Note: the PDK is modified. The flow below ran on IHP SG13G2 with a modified .lib file, in which the cells' delays, pin capacitances and power were randomly rescaled. The results are therefore not those of the original IHP SG13G2. The other PDK files (.lef, .gds, wire RC) are unchanged.

## src/rtl/unidade_mul_div_if.sv

```systemverilog
// Operand/result bundle between execute-stage control and the iterative
// multiply/divide unit.
interface unidade_mul_div_if #(parameter int LARGURA = 32);
  logic               inicio;
  logic               operacao;
  logic [LARGURA-1:0] A;
  logic [LARGURA-1:0] B;
  logic [LARGURA-1:0] resultado;
  logic [LARGURA-1:0] complemento;
  logic               ocupado;
  logic               pronto;
  logic               div_zero;

  modport master (
    output inicio, operacao, A, B,
    input  resultado, complemento, ocupado, pronto, div_zero
  );

  modport slave (
    input  inicio, operacao, A, B,
    output resultado, complemento, ocupado, pronto, div_zero
  );
endinterface

```

## src/rtl/unidade_mul_div.sv

```systemverilog
// Iterative unsigned multiply (shift-add) / divide (restoring) unit.
// Fixed ITERACOES-cycle sequence, with an immediate result for divide-by-zero.
module unidade_mul_div #(
  parameter int LARGURA   = 32,
  parameter int ITERACOES = 32
) (
  input  logic              clock,
  input  logic              reset,
  unidade_mul_div_if.slave  bus
);
  localparam int CW = $clog2(ITERACOES);
  localparam logic [CW-1:0] ULTIMO = CW'(ITERACOES - 1);

  typedef enum logic [1:0] {OCIOSO, CALCULA, FIM} estado_t;

  estado_t              estado;
  logic                 op_r;
  logic [LARGURA-1:0]   b_r;
  logic [CW-1:0]        cnt;
  logic [2*LARGURA-1:0] acc;
  logic [LARGURA-1:0]   resto;
  logic [LARGURA-1:0]   quoc;
  logic [LARGURA-1:0]   resultado_r, complemento_r;
  logic                 ocupado_r, pronto_r, div_zero_r;

  logic [LARGURA:0]     soma;
  logic [2*LARGURA-1:0] acc_nx;
  logic [LARGURA:0]     desl, dif;
  logic [LARGURA-1:0]   resto_nx, quoc_nx;

  always_comb begin
    soma   = {1'b0, acc[2*LARGURA-1:LARGURA]} + (acc[0] ? {1'b0, b_r} : '0);
    acc_nx = {soma, acc[LARGURA-1:1]};
    desl   = {resto, quoc[LARGURA-1]};
    // Partial remainder stays below 2*B, so the difference's top bit is a clean borrow.
    dif    = desl - {1'b0, b_r};
    if (!dif[LARGURA]) begin
      resto_nx = dif[LARGURA-1:0];
      quoc_nx  = {quoc[LARGURA-2:0], 1'b1};
    end else begin
      resto_nx = desl[LARGURA-1:0];
      quoc_nx  = {quoc[LARGURA-2:0], 1'b0};
    end
  end

  always_ff @(posedge clock) begin
    if (!reset) begin
      estado        <= OCIOSO;
      op_r          <= 1'b0;
      b_r           <= '0;
      cnt           <= '0;
      acc           <= '0;
      resto         <= '0;
      quoc          <= '0;
      resultado_r   <= '0;
      complemento_r <= '0;
      ocupado_r     <= 1'b0;
      pronto_r      <= 1'b0;
      div_zero_r    <= 1'b0;
    end else begin
      case (estado)
        OCIOSO, FIM: begin
          if (bus.inicio) begin
            op_r  <= bus.operacao;
            b_r   <= bus.B;
            cnt   <= '0;
            acc   <= {{LARGURA{1'b0}}, bus.A};
            resto <= '0;
            quoc  <= bus.A;
            if (bus.operacao && bus.B == '0) begin
              estado        <= FIM;
              ocupado_r     <= 1'b0;
              pronto_r      <= 1'b1;
              resultado_r   <= '1;
              complemento_r <= bus.A;
              div_zero_r    <= 1'b1;
            end else begin
              estado    <= CALCULA;
              ocupado_r <= 1'b1;
              pronto_r  <= 1'b0;
            end
          end else begin
            estado   <= OCIOSO;
            pronto_r <= 1'b0;
          end
        end
        CALCULA: begin
          acc   <= acc_nx;
          resto <= resto_nx;
          quoc  <= quoc_nx;
          cnt   <= cnt + 1'b1;
          if (cnt == ULTIMO) begin
            estado        <= FIM;
            ocupado_r     <= 1'b0;
            pronto_r      <= 1'b1;
            div_zero_r    <= 1'b0;
            resultado_r   <= op_r ? quoc_nx  : acc_nx[LARGURA-1:0];
            complemento_r <= op_r ? resto_nx : acc_nx[2*LARGURA-1:LARGURA];
          end
        end
        default: estado <= OCIOSO;
      endcase
    end
  end

  assign bus.resultado   = resultado_r;
  assign bus.complemento = complemento_r;
  assign bus.ocupado     = ocupado_r;
  assign bus.pronto      = pronto_r;
  assign bus.div_zero    = div_zero_r;
endmodule

```

## src/flat_wrapper.sv

```systemverilog
// flat-port wrapper written by rule: the top's interface ports become plain ports
module unidade_mul_div_flat 
#(
  parameter int LARGURA   = 32,
  parameter int ITERACOES = 32
)
  (clock, reset, bus_inicio, bus_operacao, bus_A, bus_B, bus_resultado, bus_complemento, bus_ocupado, bus_pronto, bus_div_zero);
  unidade_mul_div_if #(.LARGURA(LARGURA)) bus_i ();
  input  logic clock;
  input  logic reset;
  input wire logic [$bits(bus_i.inicio)-1:0] bus_inicio;
  input wire logic [$bits(bus_i.operacao)-1:0] bus_operacao;
  input wire logic [$bits(bus_i.A)-1:0] bus_A;
  input wire logic [$bits(bus_i.B)-1:0] bus_B;
  output wire logic [$bits(bus_i.resultado)-1:0] bus_resultado;
  output wire logic [$bits(bus_i.complemento)-1:0] bus_complemento;
  output wire logic [$bits(bus_i.ocupado)-1:0] bus_ocupado;
  output wire logic [$bits(bus_i.pronto)-1:0] bus_pronto;
  output wire logic [$bits(bus_i.div_zero)-1:0] bus_div_zero;
  assign bus_i.inicio = bus_inicio;
  assign bus_i.operacao = bus_operacao;
  assign bus_i.A = bus_A;
  assign bus_i.B = bus_B;
  assign bus_resultado = bus_i.resultado;
  assign bus_complemento = bus_i.complemento;
  assign bus_ocupado = bus_i.ocupado;
  assign bus_pronto = bus_i.pronto;
  assign bus_div_zero = bus_i.div_zero;
  unidade_mul_div #(.LARGURA(LARGURA), .ITERACOES(ITERACOES)) u_core (.clock(clock), .reset(reset), .bus(bus_i));
endmodule
```

## config.mk

```make
export PLATFORM = ihp-sg13g2
export DESIGN_NAME = unidade_mul_div_flat
export DESIGN_NICKNAME = d
export VERILOG_FILES = /design/src/rtl/unidade_mul_div_if.sv /design/src/rtl/unidade_mul_div.sv /design/src/flat_wrapper.sv
export SDC_FILE = /design/constraint.sdc
export NUM_CORES = 1
export LEC_CHECK = 0
export CORE_ASPECT_RATIO = 1.1
export CORE_MARGIN = 20
export CORE_UTILIZATION = 55
export CTS_CLUSTER_DIAMETER = 60
export DETAILED_ROUTE_END_ITERATION = 7
export DONT_BUFFER_PORTS = 1
export LIB_FILES = /design/modified/sg13g2_stdcell_typ_1p20V_25C.lib
export PLACE_DENSITY = 0.69
export SYNTH_ARGS = -nofsm -noshare
export SYNTH_HDL_FRONTEND = slang
export SYNTH_SLANG_ARGS = --single-unit
```

## constraint.sdc

```tcl
create_clock -name clock -period 4.2 [get_ports clock]
set_input_delay 0 -clock clock [delete_from_list [all_inputs] [get_ports clock]]
set_output_delay 0 -clock clock [all_outputs]
set_load 0.01 [all_outputs]
```

## ihp-sg13g2_excerpts/config.mk

```make
# From ihp-sg13g2/config.mk (excerpt)
# The design's config.mk overrides what is set with ?=.
export DONT_USE_CELLS += \
sg13g2_lgcp_1 \
sg13g2_sighold \
sg13g2_slgcp_1 \
sg13g2_dfrbp_2
export IO_PLACER_V ?= Metal2
export IO_PLACER_H ?= Metal3
export MIN_ROUTING_LAYER    ?= Metal2
export MAX_ROUTING_LAYER    ?= Metal5
```

## ihp-sg13g2_excerpts/tech.lef

```lef
# From ihp-sg13g2/lef/sg13g2_tech.lef (excerpt)
LAYER Metal1
  TYPE ROUTING ;
  DIRECTION HORIZONTAL ;
  PITCH 0.42 ;
  WIDTH 0.16 ;
END Metal1
LAYER Metal2
  TYPE ROUTING ;
  DIRECTION VERTICAL ;
  PITCH 0.48 ;
  WIDTH 0.20 ;
END Metal2
LAYER Metal3
  TYPE ROUTING ;
  DIRECTION HORIZONTAL ;
  PITCH 0.42 ;
  WIDTH 0.20 ;
END Metal3
LAYER Metal4
  TYPE ROUTING ;
  DIRECTION VERTICAL ;
  PITCH 0.48 ;
  WIDTH 0.20 ;
END Metal4
LAYER Metal5
  TYPE ROUTING ;
  DIRECTION HORIZONTAL ;
  PITCH 0.42 ;
  WIDTH 0.20 ;
END Metal5
# From ihp-sg13g2/lef/sg13g2_stdcell.lef (excerpt)
SITE CoreSite
  CLASS CORE ;
  SIZE 0.48 BY 3.78 ;
END CoreSite
```

## ihp-sg13g2_excerpts/setRC.tcl

```tcl
# From ihp-sg13g2/setRC.tcl (excerpt)
# Resistance in kohm and capacitance in pF, per um of wire. Final timing uses extracted values instead.
set_layer_rc -layer Metal2 -resistance 2.53519E-03 -capacitance 1.69121E-04
set_layer_rc -layer Metal3 -resistance 1.54329E-03 -capacitance 1.82832E-04
set_layer_rc -layer Metal4 -resistance 6.31424E-04 -capacitance 1.66454E-04
set_layer_rc -layer Metal5 -resistance 6.84051E-04 -capacitance 8.57431E-05
set_wire_rc -signal -resistance 2.07259E-03 -capacitance 1.73072E-04
set_wire_rc -clock -resistance 2.48603E-03 -capacitance 1.44812E-04
```

## ihp-sg13g2_excerpts/modified/cells.lib

```liberty
/* Modified .lib (not the original IHP SG13G2 values) */
/* An excerpt, not the whole library; the values are the modified ones that the flow read. Cells:
   for some kinds of gate, the type with the most instances after synthesis of the first run. Some
   cells of the worst setup path after synthesis of the first run are included. Delay tables are
   given for some arcs of that path, cut to the rows and columns near its slews and loads. Where
   several tables fit an arc's edges, the slowest sets its delay; tables that set no delay on this
   path are left out. The other tables are samples, cut to their first index points. Everything else
   is left out. */
/* /design/modified/sg13g2_stdcell_typ_1p20V_25C.lib (modified) */
library (sg13g2_stdcell_typ_1p20V_25C) {
  delay_model : table_lookup;
  capacitive_load_unit (1,pf);
  leakage_power_unit : "1pW";
  time_unit : "1ns";
  voltage_unit : "1V";
  nom_voltage : 1.2;
  power_lut_template (POWER_7x7ds1) {
    variable_1 : input_transition_time;
    variable_2 : total_output_net_capacitance;
  }
  lu_table_template (TIMING_DELAY_7x7ds1) {
    variable_1 : input_net_transition;
    variable_2 : total_output_net_capacitance;
  }
  power_lut_template (passive_POWER_7x1ds1) {
    variable_1 : input_transition_time;
  }
  cell (sg13g2_a21oi_1) {
    area : 9.072;
    cell_leakage_power : 62.9624;
    pin (Y) {
      direction : "output";
      function : "!((A1*A2)+B1)";
    }
    pin (A1) {
      direction : "input";
      capacitance : 0.00328517;
    }
    pin (A2) {
      direction : "input";
      capacitance : 0.00332394;
    }
    pin (B1) {
      direction : "input";
      capacitance : 0.00313734;
    }
  }
  cell (sg13g2_a221oi_1) {
    area : 14.5152;
    pin (Y) {
      direction : "output";
      function : "!((A1*A2)+(B1*B2)+C1)";
      timing () {
        related_pin : "B1";
        timing_sense : negative_unate;
        timing_type : combinational;
        when : "(A1 * !A2 * B2 * !C1)";
        cell_rise (TIMING_DELAY_7x7ds1) {
          index_1 ("0.0186, 0.0966, 0.174");
          index_2 ("0.001, 0.0234");
          values ( \
            "0.0811203, 0.251797", \
            "0.103789, 0.277058", \
            "0.120348, 0.299129" \
          );
        }
      }
    }
    pin (A1) {
      direction : "input";
      capacitance : 0.00323354;
    }
    pin (A2) {
      direction : "input";
      capacitance : 0.00327269;
    }
    pin (B1) {
      direction : "input";
      capacitance : 0.00318774;
    }
    pin (B2) {
      direction : "input";
      capacitance : 0.00329244;
    }
    pin (C1) {
      direction : "input";
      capacitance : 0.00311293;
    }
  }
  cell (sg13g2_and2_1) {
    area : 9.072;
    cell_leakage_power : 130.73;
    pin (X) {
      direction : "output";
      function : "(A*B)";
    }
    pin (A) {
      direction : "input";
      capacitance : 0.00333075;
    }
    pin (B) {
      direction : "input";
      capacitance : 0.00332232;
    }
  }
  cell (sg13g2_and2_2) {
    area : 10.8864;
    pin (X) {
      direction : "output";
      function : "(A*B)";
      timing () {
        related_pin : "B";
        timing_sense : positive_unate;
        timing_type : combinational;
        cell_rise (TIMING_DELAY_7x7ds1) {
          index_1 ("0.0186, 0.0966, 0.174");
          index_2 ("0.001, 0.0468");
          values ( \
            "0.0716968, 0.136301", \
            "0.0995884, 0.164778", \
            "0.120025, 0.186671" \
          );
        }
      }
    }
    pin (A) {
      direction : "input";
      capacitance : 0.00332562;
    }
    pin (B) {
      direction : "input";
      capacitance : 0.00334472;
    }
  }
  cell (sg13g2_buf_1) {
    area : 7.2576;
    cell_leakage_power : 95.9758;
    pin (X) {
      direction : "output";
      function : "A";
    }
    pin (A) {
      direction : "input";
      capacitance : 0.00316875;
    }
  }
  cell (sg13g2_buf_8) {
    area : 23.5872;
    pin (X) {
      direction : "output";
      function : "A";
      timing () {
        related_pin : "A";
        timing_sense : positive_unate;
        timing_type : combinational;
        cell_rise (TIMING_DELAY_7x7ds1) {
          index_1 ("0.0186, 0.0966");
          index_2 ("0.001, 0.1872");
          values ( \
            "0.0519595, 0.119701", \
            "0.087121, 0.155956" \
          );
        }
      }
    }
    pin (A) {
      direction : "input";
      capacitance : 0.0119921;
    }
  }
  cell (sg13g2_dfrbpq_1) {
    area : 48.9888;
    cell_leakage_power : 316.52;
    pin (Q) {
      direction : "output";
      function : "IQ";
      timing () {
        related_pin : "CLK";
        timing_sense : non_unate;
        timing_type : rising_edge;
        cell_rise (TIMING_DELAY_7x7ds1) {
          index_1 ("0.0186, 0.0966, 0.174");
          index_2 ("0.0234, 0.039");
          values ( \
            "0.223772, 0.267521", \
            "0.262299, 0.306165", \
            "0.288102, 0.331958" \
          );
        }
      }
    }
    pin (CLK) {
      direction : "input";
      capacitance : 0.00293586;
      internal_power () {
        rise_power (passive_POWER_7x1ds1) {
          index_1 ("0.0186, 0.0966");
          values ( \
            "0.0117096, 0.0113001" \
          );
        }
      }
    }
    pin (D) {
      direction : "input";
      capacitance : 0.0015048;
    }
    pin (RESET_B) {
      direction : "input";
      capacitance : 0.00539186;
    }
    ff (IQ,IQN) {
      clear : "RESET_B'";
      clocked_on : "CLK";
      next_state : "D";
    }
  }
  cell (sg13g2_inv_1) {
    area : 5.4432;
    cell_leakage_power : 35.2818;
    pin (Y) {
      direction : "output";
      function : "!(A)";
      timing () {
        related_pin : "A";
        timing_sense : negative_unate;
        timing_type : combinational;
        cell_rise (TIMING_DELAY_7x7ds1) {
          index_1 ("0.0186, 0.0966");
          index_2 ("0.001, 0.0234");
          values ( \
            "0.0152179, 0.0628237", \
            "0.0294767, 0.0942605" \
          );
        }
      }
    }
    pin (A) {
      direction : "input";
      capacitance : 0.00346961;
    }
  }
  cell (sg13g2_mux2_1) {
    area : 18.144;
    cell_leakage_power : 113.316;
    pin (X) {
      direction : "output";
      function : "(!S*A0)+(S*A1)";
      timing () {
        related_pin : "A0";
        timing_sense : positive_unate;
        timing_type : combinational;
        cell_rise (TIMING_DELAY_7x7ds1) {
          index_1 ("0.0186, 0.0966, 0.174");
          index_2 ("0.001, 0.0234, 0.039");
          values ( \
            "0.0738744, 0.139909, 0.181417", \
            "0.107082, 0.173428, 0.215026", \
            "0.12968, 0.196861, 0.238592" \
          );
        }
      }
    }
    pin (A0) {
      direction : "input";
      capacitance : 0.0040318;
    }
    pin (A1) {
      direction : "input";
      capacitance : 0.00418268;
    }
    pin (S) {
      direction : "input";
      capacitance : 0.00732295;
    }
  }
  cell (sg13g2_nand2_1) {
    area : 7.2576;
    cell_leakage_power : 36.5605;
    pin (Y) {
      direction : "output";
      function : "!(A*B)";
    }
    pin (A) {
      direction : "input";
      capacitance : 0.00300137;
    }
    pin (B) {
      direction : "input";
      capacitance : 0.00309724;
    }
  }
  cell (sg13g2_nand3_1) {
    area : 9.072;
    pin (Y) {
      direction : "output";
      function : "!(A*B*C)";
      timing () {
        related_pin : "A";
        timing_sense : negative_unate;
        timing_type : combinational;
        cell_fall (TIMING_DELAY_7x7ds1) {
          index_1 ("0.0186, 0.0966, 0.174");
          index_2 ("0.001, 0.0234, 0.039");
          values ( \
            "0.0307507, 0.12617, 0.191314", \
            "0.0485944, 0.151957, 0.217472", \
            "0.0599432, 0.17663, 0.243442" \
          );
        }
      }
    }
    pin (A) {
      direction : "input";
      capacitance : 0.00299496;
    }
    pin (B) {
      direction : "input";
      capacitance : 0.00312987;
    }
    pin (C) {
      direction : "input";
      capacitance : 0.00309834;
    }
  }
  cell (sg13g2_nor2_1) {
    area : 7.2576;
    cell_leakage_power : 45.6079;
    pin (Y) {
      direction : "output";
      function : "!(A+B)";
      internal_power () {
        related_pin : "B";
        rise_power (POWER_7x7ds1) {
          index_1 ("0.0186, 0.0966, 0.174");
          index_2 ("0.001, 0.0234, 0.039");
          values ( \
            "0.00173909, 0.00206437, 0.00206633", \
            "0.00167415, 0.00186717, 0.00189482", \
            "0.00179412, 0.00184995, 0.00186477" \
          );
        }
      }
    }
    pin (A) {
      direction : "input";
      capacitance : 0.00294946;
    }
    pin (B) {
      direction : "input";
      capacitance : 0.00283149;
    }
  }
  cell (sg13g2_nor2_2) {
    area : 10.8864;
    pin (Y) {
      direction : "output";
      function : "!(A+B)";
      timing () {
        related_pin : "A";
        timing_sense : negative_unate;
        timing_type : combinational;
        cell_fall (TIMING_DELAY_7x7ds1) {
          index_1 ("0.0186, 0.0966, 0.174");
          index_2 ("0.001, 0.0234, 0.039");
          values ( \
            "0.0156056, 0.0335392, 0.0451379", \
            "0.0322673, 0.0606976, 0.0750354", \
            "0.0416387, 0.0790601, 0.0970748" \
          );
        }
      }
    }
    pin (A) {
      direction : "input";
      capacitance : 0.00562922;
    }
    pin (B) {
      direction : "input";
      capacitance : 0.00543619;
    }
  }
  cell (sg13g2_o21ai_1) {
    area : 9.072;
    cell_leakage_power : 67.1192;
    pin (Y) {
      direction : "output";
      function : "!((A1+A2)*B1)";
      timing () {
        related_pin : "A1";
        timing_sense : negative_unate;
        timing_type : combinational;
        cell_rise (TIMING_DELAY_7x7ds1) {
          index_1 ("0.0186, 0.0966");
          index_2 ("0.001, 0.0234");
          values ( \
            "0.043447, 0.145358", \
            "0.0619764, 0.166421" \
          );
        }
      }
      internal_power () {
        related_pin : "B1";
        rise_power (POWER_7x7ds1) {
          index_1 ("0.0186, 0.0966, 0.174");
          index_2 ("0.001, 0.0234, 0.039");
          values ( \
            "0.00177792, 0.00231708, 0.00230907", \
            "0.00161691, 0.00206929, 0.0021102", \
            "0.00177258, 0.00191743, 0.00206058" \
          );
        }
      }
    }
    pin (A1) {
      direction : "input";
      capacitance : 0.00387728;
    }
    pin (A2) {
      direction : "input";
      capacitance : 0.00384169;
    }
    pin (B1) {
      direction : "input";
      capacitance : 0.00369107;
    }
  }
  cell (sg13g2_or3_1) {
    area : 12.7008;
    cell_leakage_power : 62.1807;
    pin (X) {
      direction : "output";
      function : "(A+B+C)";
      timing () {
        related_pin : "B";
        timing_sense : positive_unate;
        timing_type : combinational;
        cell_rise (TIMING_DELAY_7x7ds1) {
          index_1 ("0.0186, 0.0966, 0.174, 0.3294");
          index_2 ("0.001, 0.0234");
          values ( \
            "0.0427387, 0.0887706", \
            "0.069583, 0.116045", \
            "0.0873029, 0.134648", \
            "0.113061, 0.162017" \
          );
        }
      }
    }
    pin (A) {
      direction : "input";
      capacitance : 0.00290554;
    }
    pin (B) {
      direction : "input";
      capacitance : 0.00283095;
    }
    pin (C) {
      direction : "input";
      capacitance : 0.00269145;
    }
  }
  cell (sg13g2_tiehi) {
    area : 7.2576;
    cell_leakage_power : 55.1628;
    pin (L_HI) {
      direction : "output";
      function : "1";
    }
  }
  cell (sg13g2_xnor2_1) {
    area : 14.5152;
    cell_leakage_power : 93.4882;
    pin (Y) {
      direction : "output";
      function : "!(A^B)";
      timing () {
        related_pin : "B";
        timing_sense : positive_unate;
        timing_type : combinational;
        when : "A";
        cell_fall (TIMING_DELAY_7x7ds1) {
          index_1 ("0.0186, 0.0966, 0.174");
          index_2 ("0.001, 0.0234");
          values ( \
            "0.0762563, 0.172981", \
            "0.110195, 0.209478", \
            "0.132233, 0.232742" \
          );
        }
      }
    }
    pin (A) {
      direction : "input";
      capacitance : 0.00820781;
    }
    pin (B) {
      direction : "input";
      capacitance : 0.00742893;
    }
  }
}
```

The following results are with the modified .lib, not the original.
### Cells and area after synthesis of the first run, for the excerpt's cell types

Cells by type
* dfrbpq_1: count 235, total area 11512.4 µm²
* nor2_1: count 229, total area 1662.0 µm²
* nand2_1: count 168, total area 1219.3 µm²
* o21ai_1: count 151, total area 1369.9 µm²
* buf_1: count 148, total area 1074.1 µm²
* a21oi_1: count 130, total area 1179.4 µm²
* a221oi_1: count 105, total area 1524.1 µm²
* xnor2_1: count 78, total area 1132.2 µm²
* and2_1: count 72, total area 653.2 µm²
* inv_1: count 65, total area 353.8 µm²
* nand3_1: count 57, total area 517.1 µm²
* mux2_1: count 35, total area 635.0 µm²
* or3_1: count 23, total area 292.1 µm²
* buf_8: count 22, total area 518.9 µm²
* nor2_2: count 9, total area 98.0 µm²
* and2_2: count 1, total area 10.9 µm²
* tiehi: count 1, total area 7.3 µm²
* types not in the excerpt (24): count 530, total area 5742.6 µm²
* total: count 2059, total area 29502.1 µm²

### Worst setup path after synthesis of the first run, arc by arc

OpenSTA, ideal clock, no wires.

* path kind: flip-flop to flip-flop
* clock arrival at the launching flip-flop: 0.0000 ns

Arc by arc
* dfrbpq_1: arc CLK -> Q, edge in and out rise -> rise, slew at the input 0.0000 ns, fanout 1, load 0.0243 pF, cell delay 0.2170 ns, output arrival 0.2170 ns
* buf_16: arc A -> X, edge in and out rise -> rise, slew at the input 0.1077 ns, fanout 8, load 0.0387 pF, cell delay 0.0974 ns, output arrival 0.3144 ns
* nand2b_2: arc B -> Y, edge in and out rise -> fall, slew at the input 0.0257 ns, fanout 2, load 0.0065 pF, cell delay 0.0293 ns, output arrival 0.3437 ns
* a221oi_1: arc B2 -> Y, edge in and out fall -> rise, slew at the input 0.0253 ns, fanout 2, load 0.0058 pF, cell delay 0.1297 ns, output arrival 0.4734 ns
* or3_1: arc B -> X, edge in and out rise -> rise, slew at the input 0.1203 ns, fanout 1, load 0.0037 pF, cell delay 0.0807 ns, output arrival 0.5541 ns
* buf_2: arc A -> X, edge in and out rise -> rise, slew at the input 0.0207 ns, fanout 4, load 0.0154 pF, cell delay 0.0736 ns, output arrival 0.6277 ns
* nand2_2: arc A -> Y, edge in and out rise -> fall, slew at the input 0.0400 ns, fanout 2, load 0.0106 pF, cell delay 0.0390 ns, output arrival 0.6667 ns
* a221oi_1: arc B1 -> Y, edge in and out fall -> rise, slew at the input 0.0329 ns, fanout 1, load 0.0037 pF, cell delay 0.1061 ns, output arrival 0.7728 ns
* buf_2: arc A -> X, edge in and out rise -> rise, slew at the input 0.0989 ns, fanout 4, load 0.0122 pF, cell delay 0.1038 ns, output arrival 0.8767 ns
* a21o_1: arc B1 -> X, edge in and out rise -> rise, slew at the input 0.0370 ns, fanout 1, load 0.0030 pF, cell delay 0.0569 ns, output arrival 0.9336 ns
* nand3_1: arc A -> Y, edge in and out rise -> fall, slew at the input 0.0242 ns, fanout 1, load 0.0050 pF, cell delay 0.0490 ns, output arrival 0.9826 ns
* buf_4: arc A -> X, edge in and out fall -> fall, slew at the input 0.0475 ns, fanout 4, load 0.0176 pF, cell delay 0.0817 ns, output arrival 1.0643 ns
* nor3_2: arc B -> Y, edge in and out fall -> rise, slew at the input 0.0273 ns, fanout 2, load 0.0069 pF, cell delay 0.0618 ns, output arrival 1.1261 ns
* or3_1: arc B -> X, edge in and out rise -> rise, slew at the input 0.0536 ns, fanout 1, load 0.0122 pF, cell delay 0.0779 ns, output arrival 1.2040 ns
* buf_8: arc A -> X, edge in and out rise -> rise, slew at the input 0.0423 ns, fanout 10, load 0.0334 pF, cell delay 0.0745 ns, output arrival 1.2785 ns
* and2_2: arc B -> X, edge in and out rise -> rise, slew at the input 0.0289 ns, fanout 1, load 0.0122 pF, cell delay 0.0912 ns, output arrival 1.3697 ns
* buf_8: arc A -> X, edge in and out rise -> rise, slew at the input 0.0362 ns, fanout 5, load 0.0452 pF, cell delay 0.0760 ns, output arrival 1.4457 ns
* buf_16: arc A -> X, edge in and out rise -> rise, slew at the input 0.0339 ns, fanout 10, load 0.0508 pF, cell delay 0.0681 ns, output arrival 1.5138 ns
* nor2_2: arc A -> Y, edge in and out rise -> fall, slew at the input 0.0253 ns, fanout 1, load 0.0074 pF, cell delay 0.0224 ns, output arrival 1.5363 ns
* xnor2_1: arc B -> Y, edge in and out fall -> fall, slew at the input 0.0222 ns, fanout 2, load 0.0068 pF, cell delay 0.1031 ns, output arrival 1.6394 ns
* a221oi_1: arc B2 -> Y, edge in and out fall -> rise, slew at the input 0.0715 ns, fanout 1, load 0.0015 pF, cell delay 0.1117 ns, output arrival 1.7510 ns

* arrival time: 1.7510 ns
* data required time: 4.0642 ns
* path slack: 2.3132 ns

The following results are with the modified .lib, not the original.
==> summary.txt, run 1 <==
Clocking
  • Clk slew on worst S/H paths: 20 ps
  • H-tree Lvls: 3
  • Setup bufs post-CTS: 0
  • CTS tree: built
  • Root Driver: buf_8
  • Clock Tree Buf Depth: 3
  • Cts-stage hold buffer count: 66
  • PostCTS Resize Cnt: 0
  • Latest clock arrival within the worst-skew pair: 320 ps
  • Num CTS Buffers: 43
  • Clock sinks: 235

Hold path
  • Worst hold path class: in -> reg

Cells and area
  • Post-Layout Inst Area: 33500 µm²
  • Area grow syn2layout: 13.6%
  • Share of post-route cells with drive strength above 1: 0.0373
  • Non-Filler Instances: 2383
  • Antenna Cells: 0
  • Fin nets: 2435
  • Commonest cells after routing, fill and taps aside: dfrbpq_1, tiehi, nor2_1

Timing
  • Fmax: 0.352 GHz
  • Clock skew: 8.41 ps
  • Period utilization: 0.676
  • Max-fanout violation count: 0
  • Rel. slew slack: 0.812
  • Unrepaired setup endpoints after global routing: no
  • Setup violators final: 0
  • Worst-margin pin slew: 471 ps
  • Crit path time final: 2840 ps
  • Max-slew violations: 0
  • Final worst slack: 1360 ps
  • Final Hold Viols: 0
  • Setup_tns: 0 ps

GRT
  • All-Layer GR Usage: 0.121
  • Grt total ovfl: 0
  • Largest net degree at the start of global routing: 32
  • First-pass GRT wire length: 105000 µm
  • Initial antenna violation count: 0
  • Vias in the first global route: 14900

Place
  • Placed Cells: 2252
  • Dpl cell area: 30300 µm²
  • Post-place setup slack: 1410 ps
  • Global placement routability congestion: 0.555
  • Hpwl dp: 54400 µm
  • Port Buf Inserts: 0

Setup path
  • CP delay by family, top: compound AO/OA/AOI/OAI gates
  • CP Data Arrival Time: 3020 ps
  • CP Launch Type: register
  • CP Class: reg -> reg
  • Required @ worst endpoint: 4380 ps
  • Largest stage delay on the critical path: 340 ps
  • CP max stage cell: a221oi_1
  • Cells along the critical path: nand2b_2 > a221oi_1 > or3_1 > nand2_2 > a221oi_1 > a21o_1 > nand3_1 > nor3_2 > or3_1 > buf_1 > and2_2 > buf_1 > buf_1 > nor3_1 > xnor2_1 > a221oi_1
  • Crit-path max FO: 8
  • Crit path buffers/inverters: 3
  • CP endpoint kind: register

Route
  • Total number of vias: 15400
  • DR DRC count: 0
  • Post-route ant nets: 0
  • Drt pass-1 iters: 5
  • Vias per std cell: 6.46
  • Routed length per instance: 29.0 µm
  • DRT iter0 DRCs: 968
  • Wirelength, routed: 69100 µm

Floorplan
  • Die W: 261 µm
  • Initial Utilization: 0.562
  • IO Count: 135
  • Die H: 283 µm
  • # Taps: 0
  • Row count: 63
  • Core Box Area: 52500 µm²
  • Die area: 73800 µm²

Power
  • Max VDD drop: 11.5 mV
  • Leakage: 1170 nW
  • Tot Pwr: 0.00718 W
  • Cell Pwr Density: 214 nW/µm²

Synth
  • Synth Register Bits: 235
  • Post-synth cell types: 41
  • Synth Flop Type: dfrbpq_1
  • Cells after Synth: 2059
  • Synth warn: 1
  • Average size of a mapped cell: 14.3 µm²
  • Seq/Total Area, Yosys: 0.390
  • Cell Area, Synth: 29500 µm²

Run
  • Max Cap Violations: 0

Status
  • Status: finished clean
[power by group]
part / switching [W] / internal [W]
registers: 0.0000923 / 0.00335
logic: 0.000785 / 0.000424
clock network: 0.000889 / 0.00163
total: 0.00177 / 0.00541
[per-stage QoR]
step,hold slack (ps),util
finish,36.9,0.639
global route,24.1,0.639
CTS,21.7,0.638
detailed placement,87.5,0.577
global placement,82.5,0.577
floorplan,90.9,-
[worst paths after layout]
check / start / end / slack [ps] / depth (start not counted)
hold reg to reg: u_core.b_r[26] / u_core.b_r[26] / 300 / 2
setup / recovery: u_core.b_r[1] / u_core.bus.complemento[12] / 1360 / 16
hold / removal: bus_B[12] / u_core.bus.div_zero / 40 / 4
setup reg to reg: u_core.b_r[1] / u_core.bus.complemento[12] / 1360 / 16
[final cells by class]
type                            instances  area, µm²
Tie cell                              235       1710
Clock inverter                         10       83.5
Timing Repair Buffer                  261       2490
Clock buffer                           51       2060
Inverter                               66        361
Sequential cell                       235      11500
Fill cell                            2702      19000
Multi-Input combinational cell       1525      15300
[tightest hold or removal path, delay by kind of cell]
kind	cells	cell delay (ps)
AO/OA/AOI/OAI	1	50
AND/OR/NAND/NOR	3	270
[per-layer routing]
| layer | vias to the layer above | global-route usage | wire length [µm] |
|---|---|---|---|
| Metal2 | 7124 | 0.301 | 34700 |
| Metal4 | 4 | 0.00653 | 4080 |
| Metal1 | 7688 | - | - |
| Metal5 | - | 0 | 10 |
| Metal3 | 574 | 0.188 | 30300 |
[synth_stat cells (57+ instances only)]
| library cell | n | area share |
|---|---|---|
| buf_1 | 148 | 0.036 |
| dfrbpq_1 | 235 | 0.39 |
| a21oi_1 | 130 | 0.040 |
| inv_1 | 65 | 0.012 |
| nor3_1 | 106 | 0.033 |
| xnor2_1 | 78 | 0.038 |
| nand2_1 | 168 | 0.041 |
| o21ai_1 | 151 | 0.046 |
| a221oi_1 | 105 | 0.052 |
| nand2b_1 | 72 | 0.022 |
| nand3_1 | 57 | 0.018 |
| and2_1 | 72 | 0.022 |
| nor2_1 | 229 | 0.056 |
[cell families (layout without fill, tap and decap cells)]
kind of cell,count (synthesis),count (layout),share of synthesized area
AO/OA/AOI/OAI,476,476,0.174
XOR/XNOR,114,114,0.0561
buffers and inverters,298,388,0.0913
flip-flops,235,235,0.390
multiplexers,35,35,0.0215
other,1,235,0.000246
AND/OR/NAND/NOR,900,900,0.266
[sequential cells by signal, summed over array words and instances (netlist names)]
name	flops
u_core.bus.resultado	32
u_core.bus.ocupado	1
u_core.bus.div_zero	1
u_core.resto	32
u_core.bus.complemento	32
u_core.acc	64
u_core.op_r	1
u_core.bus.pronto	1
u_core.quoc	32
u_core.b_r	32
u_core.cnt	5
u_core.estado	2
Power figures use the tool's default switching activity.
==> run 2: changes to the inputs <==
==> constraint.sdc (replaced) <==
create_clock -name clock -period 2.9 [get_ports clock]
set_input_delay 0 -clock clock [delete_from_list [all_inputs] [get_ports clock]]
set_output_delay 0 -clock clock [all_outputs]
set_load 0.01 [all_outputs]
The following results are with the modified .lib, not the original.
==> run 2 against run 1 <==
Compared with the run above:
- clock skew barely moved
- via count about the same
- count of clock-buffer cells in the layout down 6
- sequential share of layout area rose by 0.32 points
- clock power grew 23%
- combinational power increased by 44%
- routed wire length shrank 0.66%
- die area unchanged
- maximum frequency grew 18%
- register-to-register slack got worse by 870 ps
- critical path type unchanged
- largest cell class unchanged
- highest routed layer unchanged
==> summary.txt, run 2 (synthesized netlist as in run 1, its figures left out) <==
Setup path
  • R2r setup slk: 490 ps
  • CP dominant cell by count: a221oi_1
  • Required @ worst endpoint: 3070 ps
  • Crit path buffers/inverters: 2
  • CP Data Arrival Time: 2580 ps
  • CP Launch Type: register
  • CP endpoint kind: register
  • CP delay by family, top: compound AO/OA/AOI/OAI gates
  • Cells along the critical path: nand2b_2 > a221oi_1 > or3_1 > nand2_2 > a221oi_1 > a21o_1 > nand3_1 > nor3_2 > o21ai_1 > buf_1 > nand2_1 > buf_1 > nand3_1 > xor2_1 > a221oi_1
  • Critical R2R Launch: u_core.b_r[1]
  • Largest stage delay on the critical path: 300 ps
  • Critical path startpoint: u_core.b_r[1]
  • Crit-path max FO: 8
  • CP max stage cell: dfrbpq_1
  • CP Class: reg -> reg

Timing
  • Setup violators final: 0
  • Clock skew: 8.66 ps
  • Unrepaired setup endpoints after global routing: no
  • Fmax: 0.415 GHz
  • Worst-margin pin slew: 411 ps
  • Crit path time final: 2410 ps
  • Final worst slack: 489 ps
  • Setup_tns: 0 ps
  • Rel. slew slack: 0.836
  • Period utilization: 0.831
  • Max-fanout violation count: 0
  • Max-slew violations: 0
  • Final Hold Viols: 0

Route
  • Drt pass-1 iters: 5
  • DR DRC count: 0
  • Vias per std cell: 6.46
  • Routed length per instance: 28.8 µm
  • DRT iter0 DRCs: 1197
  • Wirelength, routed: 68700 µm
  • Total number of vias: 15400
  • Post-route ant nets: 0

Place
  • Port Buf Inserts: 0
  • Global placement routability congestion: 0.505
  • Dpl cell area: 30300 µm²
  • Placed Cells: 2261
  • Hpwl dp: 54400 µm
  • Post-place setup slack: 343 ps

Clocking
  • Clock Tree Buf Depth: 3
  • H-tree Lvls: 3
  • PostCTS Resize Cnt: 0
  • Setup bufs post-CTS: 0
  • CTS tree: built
  • Num CTS Buffers: 41
  • Clock sinks: 235
  • Root Driver: buf_8
  • Latest clock arrival within the worst-skew pair: 310 ps
  • Clk slew on worst S/H paths: 20 ps
  • Cts-stage hold buffer count: 67

Hold path
  • Hold Startpoint: bus_B[21]
  • Worst hold path class: in -> reg

GRT
  • All-Layer GR Usage: 0.120
  • Largest net degree at the start of global routing: 32
  • Grt total ovfl: 0
  • Initial antenna violation count: 0
  • Vias in the first global route: 14800
  • First-pass GRT wire length: 105000 µm

Floorplan
  • Core Box Area: 52500 µm²
  • # Taps: 0
  • Die W: 261 µm
  • IO Count: 135
  • Die H: 283 µm
  • Die area: 73800 µm²
  • Initial Utilization: 0.562
  • Row count: 63

Cells and area
  • Fin nets: 2444
  • Biggest register: u_core.acc
  • Largest register FFs: 64
  • Commonest cells after routing, fill and taps aside: dfrbpq_1, tiehi, nor2_1
  • Antenna Cells: 0
  • Post-Layout Inst Area: 33200 µm²
  • Non-Filler Instances: 2384
  • Fin util: 0.633
  • Area grow syn2layout: 12.5%
  • Share of post-route cells with drive strength above 1: 0.0323

Power
  • Cell Pwr Density: 296 nW/µm²
  • Max VDD drop: 6.82 mV
  • Leakage: 1170 nW

Run
  • Max Cap Violations: 0

Status
  • Status: finished clean
-- run 2: power by group --
group          switching (W)  internal, W
sequential          0.000136      0.00486
combinational        0.00112     0.000617
clock                0.00117      0.00193
total                0.00243      0.00741
-- run 2: layout make-up --
class,count,area [µm²]
Clock buffer,45,1690
Clock inverter,6,47.2
Fill cell,2767,19300
Inverter,66,361
Multi-Input combinational cell,1525,15300
Sequential cell,235,11500
Tie cell,235,1710
Timing Repair Buffer,272,2580
-- run 2: final timing paths --
check | endpoint | cells past startpoint
max reg2reg | u_core.bus.complemento[15] | 15
max | u_core.bus.complemento[15] | 15
min reg2reg | u_core.resto[28] | 2
min | u_core.bus.div_zero | 4
-- run 2: stage by stage --
step / hold WS (ps) / power, W
2_1_floorplan: 90.9 / 0.00644
3_3_place_gp: 91.4 / 0.00662
3_5_place_dp: 93.6 / 0.00665
4_1_cts: 1.11 / 0.00980
5_1_grt: 4.70 / 0.0101
6_report: 11.7 / 0.00983
-- run 2: worst register-to-register path: cells and delay by family, from the launching register on --
| kind | cells | stage delay, ps |
|---|---|---|
| AOI/OAI and AO/OA | 5 | 830 |
| xor gates and xnor gates | 1 | 140 |
| buffers and inverters | 2 | 320 |
| DFF | 1 | 300 |
| and+or+nand+nor | 7 | 700 |
-- run 2: routing by layer --
layer / up-vias / wire length [µm] / share of wire / track usage
Metal1: 7689 / - / - / -
Metal2: 7115 / 34700 / 0.51 / 0.295
Metal3: 590 / 30000 / 0.44 / 0.189
Metal4: 9 / 3880 / 0.056 / 0.00647
Metal5: - / 55 / 0.00080 / 0
==> run 3: changes to the inputs <==
--- a/config.mk
+++ b/config.mk
@@ -12,7 +12,7 @@
 export DETAILED_ROUTE_END_ITERATION = 7
 export DONT_BUFFER_PORTS = 1
 export LIB_FILES = /design/modified/sg13g2_stdcell_typ_1p20V_25C.lib
-export PLACE_DENSITY = 0.69
+export PLACE_DENSITY = 0.72
 export SYNTH_ARGS = -nofsm -noshare
 export SYNTH_HDL_FRONTEND = slang
 export SYNTH_SLANG_ARGS = --single-unit
==> constraint.sdc (replaced) <==
create_clock -name clock -period 2.1 [get_ports clock]
set_input_delay 0 -clock clock [delete_from_list [all_inputs] [get_ports clock]]
set_output_delay 0 -clock clock [all_outputs]
set_load 0.01 [all_outputs]
The following results are with the modified .lib, not the original.
==> run 3 against run 2 <==
Compared with the run above:
- cell area grew 4.6%
- register-to-register slack worse by 420 ps
- utilization increased by 2.9 points
- sequential power is 38% higher
- first-iteration DRC count is 14% higher
- critical path depth increased by 1
- critical endpoint is now u_core.resto[12]
- largest cell class unchanged
- largest power group unchanged
==> summary.txt, run 3 (synthesized netlist as in run 1, its figures left out) <==
Status
  • Status: finished clean

Clocking
  • Latest clock arrival within the worst-skew pair: 330 ps
  • H-tree Lvls: 3
  • Clock Tree Buf Depth: 3
  • Clock sinks: 235
  • CTS tree: built
  • Root Driver: buf_8
  • Num CTS Buffers: 42
  • Clk slew on worst S/H paths: 20 ps

Timing
  • Period utilization: 0.967
  • Worst-margin pin slew: 319 ps
  • Max-slew violations: 0
  • Crit path time final: 2030 ps
  • Fmax: 0.493 GHz
  • Setup violators final: 0
  • Clock skew: 11.9 ps
  • Final Hold Viols: 0
  • Max-fanout violation count: 0
  • Hold WS: 51.9 ps
  • Rel. slew slack: 0.873
  • Setup_tns: 0 ps

Setup path
  • Crit-path max FO: 8
  • R2r setup slk: 70 ps
  • Critical R2R Launch: u_core.b_r[12]
  • CP Class: reg -> reg
  • R2R Path End: u_core.resto[12]
  • CP Launch Type: register
  • CP endpoint kind: register
  • Required @ worst endpoint: 2310 ps
  • CP Data Arrival Time: 2240 ps
  • Worst r2r path cells: 16

Power
  • Sequential share of power: 0.471
  • Clk pwr share: 0.347
  • Max VDD drop: 47.2 mV
  • Internal Power: 0.0111 W
  • Switching Fraction: 0.243
  • Logic pwr share: 0.182
  • Total net switching power: 0.00356 W
  • Leakage: 1120 nW
  • Cell Pwr Density: 421 nW/µm²

Cells and area
  • Share of post-route cells with drive strength above 1: 0.0670
  • Fin nets: 2543
  • Biggest register: u_core.acc
  • Antenna Cells: 0
  • Fill count: 2600
  • Commonest cells after routing, fill and taps aside: buf_1, tiehi, nor2_1
  • Post-Layout Inst Area: 34700 µm²
  • Commonest non-fill, non-tap cell in the layout: buf_1
  • Non-Filler Instances: 2492
  • Fin util: 0.662
  • Area grow syn2layout: 17.7%
  • Largest register FFs: 64

Route
  • DRT iter0 DRCs: 1366
  • DR DRC count: 0
  • Wire length on Metal2: 34200 µm
  • WL Metal4: 5550 µm
  • Vias per std cell: 6.43
  • Wirelength, routed: 70600 µm
  • Total number of vias: 16000
  • Metal3 Wirelength: 30800 µm
  • Routed length per instance: 28.3 µm
  • Drt pass-1 iters: 5
  • Post-route ant nets: 0

Place
  • Hpwl dp: 55500 µm
  • Port Buf Inserts: 0
  • Global placement routability congestion: 0.514
  • Placed Cells: 2338
  • Dpl cell area: 31200 µm²

Floorplan
  • IO Count: 135
  • # Taps: 0
  • Initial Utilization: 0.562
  • Die area: 73800 µm²
  • Row count: 63
  • Die W: 261 µm
  • Die H: 283 µm
  • Core Box Area: 52500 µm²

GRT
  • Metal2 usage: 0.302
  • Initial antenna violation count: 0
  • Largest net degree at the start of global routing: 32
  • Vias in the first global route: 15200
  • Metal4 GRT Util: 0.00682
  • Grt total ovfl: 0
  • First-pass GRT wire length: 106000 µm
  • All-Layer GR Usage: 0.121
  • Gr busiest metal: Metal2
  • Metal3 Use GR: 0.189

Run
  • Max Cap Violations: 0

Hold path
  • Hold path depth: 5
  • Hold Startpoint: bus_B[21]
  • Hold EP: u_core.estado[0]
  • Worst hold path class: in -> reg
==> run 3: cell types whose count changed in the layout (fill, tap and decap cells not counted), sizes merged <==
cell	delta
buf	+106
inv	+1
dlygate4sd3	+1
==> run 3: final cells by class <==
type                       count  area, µm²  area share
clock inverter                 7       54.4     0.00157
timing repair buffer         370       3630       0.104
clock buffer                  54       2100      0.0603
multi-input combinational   1525      15300       0.442
tie                          235       1710      0.0491
inverter                      66        361      0.0104
sequential                   235      11500       0.333
==> run 3: critical path: stages (launching register included) <==
cell      delay, ps
dfrbpq_2        230
xor2_1          180
or3_1           100
o21ai_1          60
a21o_1          110
a221oi_1        150
buf_2           140
a21o_1           70
nand3_1         100
nor3_2           90
o21ai_1          80
and2_2          140
buf_8           100
nor3_1          110
xnor2_1         130
buf_1            90
o21ai_1          30
==> run 3: per-layer routing <==
metal,vias up,share of wire
Metal1,7905,-
Metal2,7284,0.48
Metal3,822,0.44
Metal4,12,0.078
Metal5,-,0.0018
==> run 3: worst max path at each step <==
stage,cells past startpoint,slack [ps],to,start
final,16,70,u_core.resto[12],u_core.b_r[12]
after global routing,17,-20,u_core.resto[12],u_core.quoc[31]
after CTS,16,8,u_core.resto[0],u_core.b_r[16]
after detailed placement,16,20,u_core.bus.complemento[0],u_core.b_r[16]
after global placement,16,50,u_core.bus.complemento[0],u_core.b_r[20]
after floorplan,20,210,u_core.bus.complemento[17],u_core.b_r[1]
==> run 3: timing repair <==
| item | in CTS | in global routing |
|---|---|---|
| setup endpoints to repair | 0 | 66 |
| setup buffers | 0 | 20 |
| resized for setup | 0 | 35 |
| endpoints found under the hold margin | 149 | 0 |
| hold buffers | 68 | 0 |
==> run 3: power groups by stage <==
stage	sequential, W	clock, W	combinational (W)
floorplan	0.00683	0	0.00206
global placement	0.00692	0	0.00234
detailed placement	0.00693	0	0.00240
CTS	0.00688	0.00509	0.00252
global route	0.00691	0.00527	0.00289
finish	0.00689	0.00508	0.00267
==> run 3: through the flow <==
stage / total power, W / setup WS, ps
after floorplan: 0.00889 / 213
after global placement: 0.00927 / 47.8
after detailed placement: 0.00933 / 15.7
after CTS: 0.0145 / 7.74
after global routing: 0.0151 / -15.3
final: 0.0146 / 70.2
